`src/rtl/shift_add_mult_pkg.sv`:
```
// Shared types and constants for the shift-add multiplier: FSM state encoding
// and the default operand width.
package shift_add_mult_pkg;

    localparam int DEFAULT_WIDTH = 8;

    typedef enum logic [1:0] {
        IDLE = 2'd0,
        CALC = 2'd1,
        DONE = 2'd2
    } state_t;

endpackage

```
`src/rtl/shift_add_mult_dp.sv`:
```
// Datapath of the shift-add multiplier: multiplier/multiplicand shift registers,
// accumulator, step counter and last-step detection (SHIFT_ADD_MULT_EARLY_TERM_EN adds zero-detect exit).
module shift_add_mult_dp #(
    parameter int WIDTH = shift_add_mult_pkg::DEFAULT_WIDTH
) (
    input  logic                 clk,
    input  logic                 n_rst,
    input  logic                 start,
    input  logic                 step,
    input  logic [WIDTH-1:0]     a,
    input  logic [WIDTH-1:0]     b,
    output logic [2*WIDTH-1:0]   acc_next,
    output logic                 last_step
);

    localparam int PW = 2 * WIDTH;
    localparam int CW = $clog2(WIDTH + 1);

    logic [WIDTH-1:0] mplier_r;
    logic [PW-1:0]    mcand_r;
    logic [PW-1:0]    acc_r;
    logic [CW-1:0]    cnt_r;
    logic [WIDTH-1:0] mplier_shift_s;
    logic [PW-1:0]    addend_s;
    logic             count_last_s;

    // Operand load on accept, one shift-add step per CALC cycle.
    always_ff @(posedge clk) begin
        if (!n_rst) begin
            mplier_r <= {WIDTH{1'b0}};
            mcand_r  <= {PW{1'b0}};
            acc_r    <= {PW{1'b0}};
            cnt_r    <= {CW{1'b0}};
        end else if (start) begin
            mplier_r <= a;
            mcand_r  <= {{WIDTH{1'b0}}, b};
            acc_r    <= {PW{1'b0}};
            cnt_r    <= {CW{1'b0}};
        end else if (step) begin
            mplier_r <= mplier_shift_s;
            mcand_r  <= {mcand_r[PW-2:0], 1'b0};
            acc_r    <= acc_next;
            cnt_r    <= cnt_r + CW'(1);
        end
    end

    // Next accumulator value and exit condition for the current step.
    always_comb begin
        addend_s       = mplier_r[0] ? mcand_r : {PW{1'b0}};
        acc_next       = acc_r + addend_s;
        mplier_shift_s = {1'b0, mplier_r[WIDTH-1:1]};
        count_last_s   = (cnt_r == CW'(WIDTH - 1));
`ifdef SHIFT_ADD_MULT_EARLY_TERM_EN
        // Once no set multiplier bits remain, further steps cannot change the sum.
        last_step      = count_last_s || (mplier_shift_s == {WIDTH{1'b0}});
`else
        last_step      = count_last_s;
`endif
    end

endmodule

```
`src/rtl/shift_add_mult_param.sv`:
```
// Sequential shift-add unsigned multiplier with valid/ready handshakes on both sides.
// Optional macro SHIFT_ADD_MULT_EARLY_TERM_EN shortens CALC once the multiplier runs out of ones.
module shift_add_mult_param #(
    parameter int WIDTH = shift_add_mult_pkg::DEFAULT_WIDTH
) (
    input  logic                 clk,
    input  logic                 n_rst,
    input  logic                 in_valid,
    output logic                 in_ready,
    input  logic [WIDTH-1:0]     a,
    input  logic [WIDTH-1:0]     b,
    output logic                 out_valid,
    input  logic                 out_ready,
    output logic [2*WIDTH-1:0]   product,
    output logic                 busy
);

    import shift_add_mult_pkg::*;

    state_t             state_r;
    state_t             state_s;
    logic               start_s;
    logic               step_s;
    logic               finish_s;
    logic               last_step_s;
    logic [2*WIDTH-1:0] acc_next_s;
    logic [2*WIDTH-1:0] product_r;
    logic               in_ready_r;
    logic               out_valid_r;
    logic               busy_r;

    shift_add_mult_dp #(
        .WIDTH(WIDTH)
    ) u_dp (
        .clk      (clk),
        .n_rst    (n_rst),
        .start    (start_s),
        .step     (step_s),
        .a        (a),
        .b        (b),
        .acc_next (acc_next_s),
        .last_step(last_step_s)
    );

    // Next-state and datapath control decode.
    always_comb begin
        state_s  = state_r;
        start_s  = 1'b0;
        step_s   = 1'b0;
        finish_s = 1'b0;
        case (state_r)
            IDLE: begin
                if (in_valid) begin
                    start_s = 1'b1;
                    state_s = CALC;
                end else begin
                    state_s = IDLE;
                end
            end
            CALC: begin
                step_s = 1'b1;
                if (last_step_s) begin
                    finish_s = 1'b1;
                    state_s  = DONE;
                end else begin
                    state_s  = CALC;
                end
            end
            DONE: begin
                if (out_ready) begin
                    state_s = IDLE;
                end else begin
                    state_s = DONE;
                end
            end
            default: begin
                state_s = IDLE;
            end
        endcase
    end

    // State register; handshake flags are registered from the next state.
    always_ff @(posedge clk) begin
        if (!n_rst) begin
            state_r     <= IDLE;
            in_ready_r  <= 1'b1;
            out_valid_r <= 1'b0;
            busy_r      <= 1'b0;
            product_r   <= {(2*WIDTH){1'b0}};
        end else begin
            state_r     <= state_s;
            in_ready_r  <= (state_s == IDLE);
            out_valid_r <= (state_s == DONE);
            busy_r      <= (state_s != IDLE);
            if (finish_s) begin
                product_r <= acc_next_s;
            end
        end
    end

    assign in_ready  = in_ready_r;
    assign out_valid = out_valid_r;
    assign busy      = busy_r;
    assign product   = product_r;

endmodule

```
`config.mk`:
```
export PLATFORM = ihp-sg13g2
export DESIGN_NAME = shift_add_mult_param
export DESIGN_NICKNAME = d
export VERILOG_FILES = /design/src/rtl/shift_add_mult_pkg.sv /design/src/rtl/shift_add_mult_dp.sv /design/src/rtl/shift_add_mult_param.sv
export SDC_FILE = /design/constraint.sdc
export NUM_CORES = 1
export LEC_CHECK = 0
export ABC_AREA = 1
export BUFFER_PORTS_ARGS = -buffer_cell sg13g2_buf_4
export CORE_ASPECT_RATIO = 1.75
export CORE_MARGIN = 35
export CORE_UTILIZATION = 50
export CTS_CLUSTER_SIZE = 4
export DETAILED_ROUTE_END_ITERATION = 6
export PLACE_DENSITY_LB_ADDON = 0.25
export SETUP_SLACK_MARGIN = 0.5
export SYNTH_ARGS = -nofsm -noshare
export SYNTH_HDL_FRONTEND = slang
export SYNTH_SLANG_ARGS = --single-unit
```
`constraint.sdc`:
```
create_clock -name clk -period 2.1 [get_ports clk]
set_input_delay 0.105 -clock clk [delete_from_list [all_inputs] [get_ports clk]]
set_output_delay 0.105 -clock clk [all_outputs]
set_load 0.05 [all_outputs]
```
== Word-level counts from Yosys, hierarchy flattened ==
Index checks and enable logic that the tools add are counted.

* Register bits: 65
* Output and inout port bits: 19
* Logic and storage cells: 36

* Add/sub/neg operators: 2
* Eq/ne operators: 4
* Multiplexer cells: 14
* Bitwise operators: 1
* Reductions and logical operators: 5

{| class="wikitable"
|+ Operators with widths
! operator !! number
|-
| $mux W8 || 4
|-
| $add A16 B16 Y16 || 1
|-
| $mux W16 || 1
|-
| $mux W1 || 6
|-
| $pmux W2 S3 || 1
|-
| $add A4 B1 Y4 const B || 1
|-
| $eq A2 B2 Y1 const B || 2
|-
| $eq A4 B3 Y1 const B || 1
|-
| $logic_not A2 Y1 || 2
|-
| $mux W2 || 2
|-
| $reduce_bool A2 Y1 || 2
|-
| $eq A2 B1 Y1 const B || 1
|-
| $reduce_or A2 Y1 || 1
|-
| $not A1 Y1 || 1
|}

== Logic depth before layout (Yosys ltp) ==
Gate-level depths: netlist (run 1).

* Depth after elaboration: 4
* Mapped depth: 24
* Depth with buffers taken out: 23

== Cells and area by module ==
A second synthesis (run 1) with hierarchy kept.

* Cell total of the unflattened synthesis: 449
* Area total of the unflattened synthesis: 6,497.4 um^2

{| class="wikitable"
|+ By module, submodules not included
! module !! times used !! cells an instance !! area an instance (um^2) !! seq. area each (um^2)
|-
| shift_add_mult_dp || 1 || 335 || 4,672.1 || 2,155.5
|-
| shift_add_mult_param || 1 || 114 || 1,825.3 || 979.8
|}

== Worst setup path before layout (run 1) ==
Ideal clock, no wire load.

* Kind: register -> register
* Start point: register u_dp.mplier_r[0]
* End point: register u_dp.acc_r[15]
* Setup time: 0.118 ns
* Data arrival time: 1.644 ns
* Required time: 1.982 ns
* Path slack: 0.338 ns
* Cell stages (with the launch flop): 25
* Cell sequence: dfrbpq_1 buf_16 nand3_1 o21ai_1 nand2_1 nand2_2 nand2_2 nand2_2 nand2_2 nand2_2 nand2_2 nand3_1 nand3_1 nand2_2 nand2_2 nand2_2 nand3_1 nand2_2 nand3_1 nand2_1 nand2_1 nand2_1 nand2_2 nor2b_1 nor2b_1

* Word-level cells in the longest chain between the ends: 2

{| class="wikitable"
|+ Ends and longest elaborated chain
! what !! line !! source
|-
| start, declared || shift_add_mult_dp.sv:19 || <nowiki>logic [WIDTH-1:0] mplier_r;</nowiki>
|-
| start signal, assigned || shift_add_mult_dp.sv:30 || <nowiki>mplier_r <= {WIDTH{1'b0}};</nowiki>
|-
| start signal, assigned || shift_add_mult_dp.sv:40 || <nowiki>mplier_r <= mplier_shift_s;</nowiki>
|-
| $mux W16 || shift_add_mult_dp.sv:49 || <nowiki>addend_s = mplier_r[0] ? mcand_r : {PW{1'b0}};</nowiki>
|-
| $add A16 B16 Y16 || shift_add_mult_dp.sv:50 || <nowiki>acc_next = acc_r + addend_s;</nowiki>
|-
| end signal, assigned || shift_add_mult_dp.sv:32 || <nowiki>acc_r <= {PW{1'b0}};</nowiki>
|-
| end signal, assigned || shift_add_mult_dp.sv:37 || <nowiki>acc_r <= {PW{1'b0}};</nowiki>
|-
| end signal, assigned || shift_add_mult_dp.sv:42 || <nowiki>acc_r <= acc_next;</nowiki>
|-
| end, declared || shift_add_mult_dp.sv:21 || <nowiki>logic [PW-1:0] acc_r;</nowiki>
|}

No other way between the ends.
A chain may end at the register's enable or synchronous reset.

== Worst setup path after layout (run 1) ==
* Start point: register u_dp.mplier_r[0]
* End point: register u_dp.acc_r[4]

The elaborated chain is that of the path after synthesis.

==> flow_metrics.tcl, run 1 <==
set metrics [dict create \
    status "finished with violations" \
    violations "max-fanout violations, negative setup slack" \
    num_tap_cells 0 \
    cp.required_ps 2270 \
    initialDrtViolationCount 290 \
    startpoint_type "register" \
    synthDistinctLibCells 25 \
    leakagePower_nw 268 \
    hp-class "in2reg" \
    routed-wl-metal3_um 5120 \
    setup_viol 6 \
    drt-metal2-wl_um 8800 \
    worstMarginPinSlew_ps 356 \
    worstPathMaxFanout 5 \
    cts_num_sinks 64 \
    slew_headroom 0.858 \
    clk_pin_slew_ps 30 \
    end_kind "register" \
    min_period_over_period 1.04 \
    antenna_found_initial 0 \
    postSynthCellCount 432 \
    synth.top_cells.by_area "dfrbpq_1 49%, a21oi_1 8.3%, nand2_1 8.2%" \
    gp_congestion 0.484 \
    cts-root-buf "buf_8" \
    overflow 0 \
    via_per_inst 5.62 \
    rows 38 \
    fin_util 0.737 \
    wirelength_um 15900 \
    start_util 0.522 \
    fin_crit_ps 2180 \
    grt_max_degree 17 \
    cts_tree "done" \
    synth-seq-area-share 0.493 \
    vias 3742 \
    cts_made_buffers 17 \
    core_um2 12200 \
    worst-setup-path-type "reg2reg" \
    drv_fanout 1 \
    place_ws_ps 223 \
    grt_util_all_layers 0.0615 \
    diodes 0 \
    wl_metal4_um 1950 \
    dieHeight_um 219 \
    ant_nets 0 \
    arrival_ps 2350 \
    numPlacedInstances 540 \
    tns_ps -240 \
    fin_nets 673 \
    fmaxAchievable_mhz 458 \
    fin_skew_ps 7.81 \
    first_pass_iters 4 \
    drc 0 \
    final_cell_count_no_fill 666 \
    slew_violations 0 \
    dp.final_hpwl_um 9830 \
    die_w_um 155 \
    dieArea_um2 34000 \
    rsz0062_at_grt "true" \
    io_pins 39 \
    cts_buffer_depth 2 \
    yosysTopAreaCellShare 0.493 \
    cts.htree.levels 4 \
    hold-worst-slack_ps 31.2 \
    portBuffers 38 \
    hold_viol_final 0 \
    ys_warn_count 1 \
    drive_above_1_share 0.176 \
    dr.max_layer_used "Metal4" \
    insertion_delay_ps 300 \
    wl_per_cell_um 23.8 \
    power-per-cell-area_nw_per_um2 396 \
    grt_pass1_wl_um 23200 \
    synth_area_leader_cell "dfrbpq_1" \
    syn_avg_cell_area_um2 14.7 \
    synth.cell_area_um2 6360 \
    maxCapViolations 0 \
    r2r_slack_ps -80 \
    grt_pass1_vias 3467 \
    ys_seq_elements 64 \
    vdd_drop_max_uv 4350 \
    area_delta_synth_final_pct 41.3 \
    layout_setup_ws_ps -82.3 \
]
[final cells by class]
type | count | area [um^2]
Clock buffer | 32 | 858
Inverter | 50 | 307
Fill cell | 546 | 3210
Multi-Input combinational cell | 299 | 2750
Sequential cell | 64 | 3140
Tie cell | 64 | 464
Timing Repair Buffer | 157 | 1480
[report_power, final]
| part | switching (mW) | internal, mW |
|---|---|---|
| sequential | 0.0131 | 1.69 |
| clock | 0.465 | 1.22 |
| combinational | 0.112 | 0.0634 |
[sequential cells by signal, summed over array words and instances, names as in the netlist]
name / count
busy: 1
in_ready: 1
product: 16
state_r: 2
u_dp.acc_r: 16
u_dp.cnt_r: 4
u_dp.mcand_r: 16
u_dp.mplier_r: 8
[worst paths after layout]
path,cells after the start,startpoint,endpoint
setup / recovery,23,u_dp.mplier_r[0],u_dp.acc_r[4]
hold / removal,3,b[0],u_dp.mcand_r[0]
setup reg to reg,23,u_dp.mplier_r[0],u_dp.acc_r[4]
hold reg to reg,1,state_r[0],state_r[0]
[critical path, cell delays in order, from the launching register on]
cell	delay, ps
dfrbpq_2	220
nand3_1	120
o21ai_1	140
buf_1	110
nand2_2	50
nand2_2	40
nand2_2	60
nand2_2	60
buf_1	70
buf_1	60
buf_1	70
buf_1	70
buf_1	70
buf_1	80
buf_1	70
buf_1	70
buf_1	70
buf_1	70
buf_1	60
buf_1	90
xor2_1	170
buf_2	120
nand2_1	50
a21oi_1	60
[stage by stage]
step                power, mW  instance area, um^2
floorplan                1.83                 6820
global placement         1.86                 7290
detailed placement       1.87                 7290
CTS                      3.56                 8780
global route             3.65                 8990
finish                   3.56                 8990
[cells in the mapped netlist (all sizes together)]
cell	number
a21oi	58
a22oi	2
and3	1
buf	18
dfrbpq	64
inv	50
nand2	85
nand2b	19
nand3	28
nand3b	3
nor2	30
nor2b	16
nor3	12
o21ai	33
tiehi	1
xnor2	7
xor2	5
[layer usage]
metal   vias to the layer above  global-route usage
Metal1                     1841                   -
Metal2                     1658               0.174
Metal3                      243              0.0728
Metal4                        0              0.0108
Metal5                        -                   0
[cells in the final DEF, fill, tap and decap left out, drive strengths merged]
| cell | n |
|---|---|
| buf | 187 |
| nand2 | 85 |
| tiehi | 64 |
| dfrbpq | 64 |
| a21oi | 58 |
| inv | 50 |
| o21ai | 33 |
| nor2 | 30 |
| nand3 | 28 |
| nand2b | 19 |
| nor2b | 16 |
| nor3 | 12 |
| xnor2 | 7 |
| xor2 | 5 |
| nand3b | 3 |
| a22oi | 2 |
| dlygate4sd3 | 2 |
| and3 | 1 |
[cells by family (layout without fill, tap and decap cells)]
logic type,Yosys count,count (layout),share of synthesized area
compound gates,93,93,0.133
xor+xnor,12,12,0.0274
buf+inv,68,239,0.0895
flops,64,64,0.493
other cells,1,64,0.00114
simple gates,194,194,0.256
[what timing repair did]
action                     CTS  global route
hold buffers                 1             1
hold endpoints to repair     2             1
gates resized for setup     16            21
pin swaps                    8             9
setup buffers               76            16
setup endpoints to repair   15            31
(Power assumes the default switching activity.)
==> run 2: changes to the inputs <==
Clock period 2.1 ns to 2.3 ns, I/O delays scaled along.
==> run 2 against run 1 <==
Net effect: global-route usage down 0.60 points; largest cell class unchanged; hold slack worse by 4.8 ps; maximum frequency up 2.1%; sequential share of layout area up 1.8 points; the run ends with max-fanout violations unresolved.
==> flow_metrics.tcl, run 2 (synthesis results as in run 1) <==
set metrics [dict create \
    num_tap_cells 0 \
    hold_viol_final 0 \
    p_sw_mw 0.497 \
    overflow 0 \
    first_pass_iters 4 \
    drt-metal2-wl_um 8000 \
    slew_headroom 0.852 \
    ant_nets 0 \
    portBuffers 38 \
    path_common_cell "buf_1" \
    grt_pass1_wl_um 20700 \
    area_delta_synth_final_pct 34.6 \
    grt_util_all_layers 0.0555 \
    min_period_over_period 0.929 \
    drive_above_1_share 0.198 \
    drv_fanout 1 \
    worst-setup-path-type "reg2reg" \
    power-per-cell-area_nw_per_um2 366 \
    path_cells "nand3_1, buf_1, buf_2, buf_8, buf_1, buf_1, buf_2, buf_2, buf_1, buf_1, buf_2, buf_2, buf_1, buf_1, buf_1, buf_1, buf_1, buf_1, buf_1, buf_2, xor2_1, a21oi_1" \
    rsz0062_at_grt "true" \
    swShare 0.159 \
    cts_buffer_depth 2 \
    slew_violations 0 \
    setup_viol 0 \
    slowest_stage "dfrbpq_2" \
    hp-class "in2reg" \
    dieHeight_um 219 \
    violations "max-fanout violations" \
    core_um2 12200 \
    cp.required_ps 2470 \
    rows 38 \
    maxCapViolations 0 \
    startpoint_type "register" \
    arrival_ps 2300 \
    r2r_slack_ps 160 \
    drc 0 \
    slowest_delay_ps 200 \
    grt_max_degree 17 \
    grt_pass1_vias 3150 \
    wirelength_um 13700 \
    layout_setup_ws_ps 163 \
    wl_metal4_um 1290 \
    layout_common_cells "64 x tiehi, 61 x dfrbpq_1, 59 x nand2_1, 59 x buf_1, 50 x a21oi_1" \
    fin_skew_ps 3.84 \
    end_kind "register" \
    die_w_um 155 \
    via_per_inst 5.55 \
    status "finished with violations" \
    gp_congestion 0.481 \
    start_util 0.522 \
    cts.htree.levels 4 \
    clockPowerShare 0.456 \
    antenna_found_initial 0 \
    vdd_drop_max_uv 6860 \
    cts_made_buffers 17 \
    initialDrtViolationCount 209 \
    fmaxAchievable_mhz 468 \
    leakagePower_nw 282 \
    clk_pin_slew_ps 30 \
    wl_per_cell_um 22.6 \
    cts-root-buf "buf_8" \
    fin_nets 629 \
    fin_crit_ps 2140 \
    seqPwrFrac 0.496 \
    insertion_delay_ps 290 \
    worstMarginPinSlew_ps 370 \
    vias 3371 \
    diodes 0 \
    dieArea_um2 34000 \
    io_pins 39 \
    cts_tree "done" \
    tns_ps 0 \
    p_int_mw 2.64 \
    place_ws_ps 349 \
    routed-wl-metal3_um 4420 \
    layout_commonest_cell "tiehi" \
    pwr-share-comb 0.048 \
    cts_num_sinks 64 \
    dp.final_hpwl_um 9970 \
    worstPathMaxFanout 4 \
]
-- run 2: cell count changes in the layout (fill, tap and decap cells not counted), sizes merged --
| cell | change |
|---|---|
| buf | -58 |
| dlygate4sd3 | -1 |
-- run 2: path summary, 6_finish.rpt --
| path | startpoint | to | cells past startpoint |
|---|---|---|---|
| setup reg to reg | u_dp.mcand_r[0] | product[1] | 22 |
| hold / removal | b[0] | u_dp.mcand_r[0] | 3 |
| hold reg to reg | state_r[0] | state_r[0] | 1 |
| setup / recovery | u_dp.mcand_r[0] | product[1] | 22 |
-- run 2: metrics by stage --
| step | total power [mW] | hold WS, ps | cell area [um^2] | utilization | instances |
|---|---|---|---|---|---|
| final | 3.13 | 26.5 | 8570 | 0.702 | 607 |
| after global routing | 3.22 | 17.1 | 8570 | 0.702 | 607 |
| after CTS | 3.15 | 8.43 | 8360 | 0.685 | 596 |
| after detailed placement | 1.70 | 276 | 7280 | 0.597 | 539 |
| after global placement | 1.70 | 276 | 7280 | 0.597 | 539 |
| after floorplan | 1.67 | 252 | 6820 | - | 495 |
-- run 2: what timing repair did --
item,4_1_cts,5_1_grt
cloned,0,0
hold buffers,1,0
setup buffers,39,11
setup endpoints to repair,13,19
endpoints found under the hold margin,2,0
pin swaps,5,7
gates resized for setup,9,34
-- run 2: power groups by stage --
| stage | combinational (mW) | clock [mW] | sequential, mW |
|---|---|---|---|
| 4_1_cts | 0.144 | 1.45 | 1.55 |
| 2_1_floorplan | 0.103 | 0 | 1.56 |
| 5_1_grt | 0.168 | 1.50 | 1.55 |
| 3_3_place_gp | 0.136 | 0 | 1.56 |
| 6_report | 0.151 | 1.43 | 1.55 |
| 3_5_place_dp | 0.139 | 0 | 1.57 |
-- run 2: critical path, delay by kind of cell (launching register included) --
kind / cells / cell delay [ps]
compound gates: 1 / 100
xor+xnor: 1 / 170
buf+inv: 19 / 1400
simple gates: 1 / 130
flops: 1 / 200
-- run 2: area by class of cell --
class	count	area, um^2
fillers	607	3630
flip-flops and latches	64	3140
multi-input cells	299	2750
repair buffers	113	1160
clock buffers	17	749
tie cells	64	464
inverters	50	303
-- run 2: routing by layer --
layer | track usage | vias up | share of wire
Metal1 | - | 1739 | -
Metal2 | 0.159 | 1479 | 0.58
Metal3 | 0.0664 | 151 | 0.32
Metal4 | 0.00619 | 2 | 0.094
Metal5 | 0 | - | 0.0013
==> run 3: changes to the inputs <==
Settings changed: BUFFER_PORTS_ARGS -buffer_cell sg13g2_buf_4 to unset, DONT_BUFFER_PORTS set to 1.
==> run 3 against run 2 <==
Net effect: the run still ends with max-fanout violations unresolved; critical endpoint is now product[2]; sequential share of layout area is 2.3 points higher; power is 0.59% lower; cell area is 6.0% lower; via count is 3.6% lower; clock-buffer cell count stayed put; critical path type unchanged; wire length is 0.60% higher; maximum frequency is 3.2% higher.
==> flow_metrics.tcl, run 3 (synthesis results as in run 1) <==
set metrics [dict create \
    power-per-cell-area_nw_per_um2 387 \
    r2r_slack_ps 230 \
    stdcell_area_um2 8050 \
    swShare 0.158 \
    cp.required_ps 2470 \
    core_um2 12200 \
    path_cells "nand3_1, o21ai_1, buf_1, buf_1, buf_2, buf_1, buf_1, buf_1, buf_1, buf_1, buf_1, buf_1, buf_1, buf_1, buf_2, buf_2, buf_2, xor2_1, nand2_1, a21oi_2" \
    cp_top_family "buffers and inverters" \
    startpoint_type "register" \
    status "finished with violations" \
    initialDrtViolationCount 219 \
    cts_made_buffers 17 \
    min_period_over_period 0.900 \
    overflow 0 \
    seqPwrFrac 0.500 \
    fin_skew_ps 4.83 \
    dieHeight_um 219 \
    path_depth 20 \
    slew_violations 0 \
    dp.final_hpwl_um 9720 \
    pwr-share-comb 0.042 \
    cts_tree "done" \
    rows 38 \
    cts-root-buf "buf_8" \
    io_pins 39 \
    arrival_ps 2240 \
    setup_viol 0 \
    p_int_mw 2.62 \
    num_tap_cells 0 \
    layout_setup_ws_ps 230 \
    leakagePower_nw 307 \
    portBuffers 0 \
    numPlacedInstances 503 \
    antenna_found_initial 0 \
    slowest_stage "dfrbpq_2" \
    violations "max-fanout violations" \
    end_kind "register" \
    drv_fanout 1 \
    cts_buffer_depth 2 \
    insertion_delay_ps 290 \
    vdd_drop_max_uv 2490 \
    layout_commonest_cell "nand2_1" \
    p_sw_mw 0.493 \
    hold_viol_final 0 \
    start_util 0.522 \
    final_cell_count_no_fill 574 \
    wl_per_cell_um 24.1 \
    area_delta_synth_final_pct 26.5 \
    die_w_um 155 \
    cts_num_sinks 64 \
    grt_max_degree 17 \
    crit_end "product[2]" \
    rsz0062_at_grt "true" \
    cts.htree.levels 4 \
    rr_startpoint "u_dp.mplier_r[0]" \
    worstPathMaxFanout 4 \
    place_ws_ps 340 \
    gp_congestion 0.485 \
    clockPowerShare 0.457 \
    tns_ps 0 \
    ant_nets 0 \
    hold-worst-slack_ps 18.4 \
    rr_worst_depth 20 \
    grt_util_all_layers 0.0550 \
    first_pass_iters 4 \
    r2r-end "product[2]" \
    vias 3248 \
    grt_pass1_vias 3123 \
    drc 0 \
    hp-class "in2reg" \
    critPathLaunch "u_dp.mplier_r[0]" \
    via_per_inst 5.66 \
    grt_pass1_wl_um 20800 \
    fin_crit_ps 2070 \
    worstMarginPinSlew_ps 371 \
    path_common_cell "buf_1" \
    dpl_cell_area_um2 6740 \
    maxCapViolations 0 \
    layout_common_cells "69 x nand2_1, 64 x tiehi, 62 x buf_1" \
    slowest_delay_ps 210 \
    dieArea_um2 34000 \
    wirelength_um 13800 \
    fin_nets 596 \
    worst-setup-path-type "reg2reg" \
    worstHoldPathCells 3 \
    worstPathBufferInverterCount 15 \
    fmaxAchievable_mhz 483 \
    clk_pin_slew_ps 30 \
    drive_above_1_share 0.124 \
    diodes 0 \
    slew_headroom 0.852 \
]
==> run 3: changes by cell type in the layout (fill, tap and decap cells not counted), sizes merged <==
cell and delta:
buf -36, dlygate4sd3 +3
==> run 3: area by class of cell <==
class / count / area [um^2]
Inverter: 50 / 305
Multi-Input combinational cell: 299 / 2710
Clock buffer: 17 / 749
Tie cell: 64 / 464
Fill cell: 622 / 4150
Timing Repair Buffer: 80 / 686
Sequential cell: 64 / 3140
==> run 3: metal layers <==
layer / up-vias / global-route usage / wire [um]
Metal5: - / 0 / 0
Metal2: 1480 / 0.157 / 8390
Metal3: 96 / 0.0699 / 4660
Metal4: 0 / 0.00245 / 766
Metal1: 1672 / - / -
==> run 3: power by group through the flow <==
| stage | clock network, mW | registers [mW] | logic (mW) |
|---|---|---|---|
| 2_1_floorplan | 0 | 1.56 | 0.103 |
| 3_3_place_gp | 0 | 1.57 | 0.112 |
| 3_5_place_dp | 0 | 1.57 | 0.114 |
| 4_1_cts | 1.44 | 1.56 | 0.124 |
| 5_1_grt | 1.48 | 1.56 | 0.149 |
| 6_report | 1.42 | 1.56 | 0.131 |
==> run 3: what timing repair did <==
action                                  CTS  global route
pin swaps                                 4             4
gates resized for setup                   7            27
endpoints found under the setup margin   13            19
hold endpoints to repair                  8             0
hold buffers                              4             0
setup buffers                            38            12
==> run 3: stage by stage <==
stage / util / total power, mW
floorplan: - / 1.67
global placement: 0.552 / 1.68
detailed placement: 0.552 / 1.68
CTS: 0.644 / 3.12
global route: 0.660 / 3.19
finish: 0.660 / 3.11
==> run 3: how the worst min path moves through the flow <==
stage / end / from / slack (ps)
floorplan: u_dp.mcand_r[0] / b[0] / 250
global placement: u_dp.mcand_r[0] / n_rst / 210
detailed placement: u_dp.mplier_r[7] / n_rst / 210
CTS: u_dp.mcand_r[2] / b[2] / 1
global route: u_dp.mplier_r[6] / a[6] / 10
finish: u_dp.mcand_r[2] / b[2] / 20
==> run 3: tightest hold or removal path, cell delays in order <==
cell and delay [ps]:
nand2b_1 70, nand3_1 50, o21ai_1 40
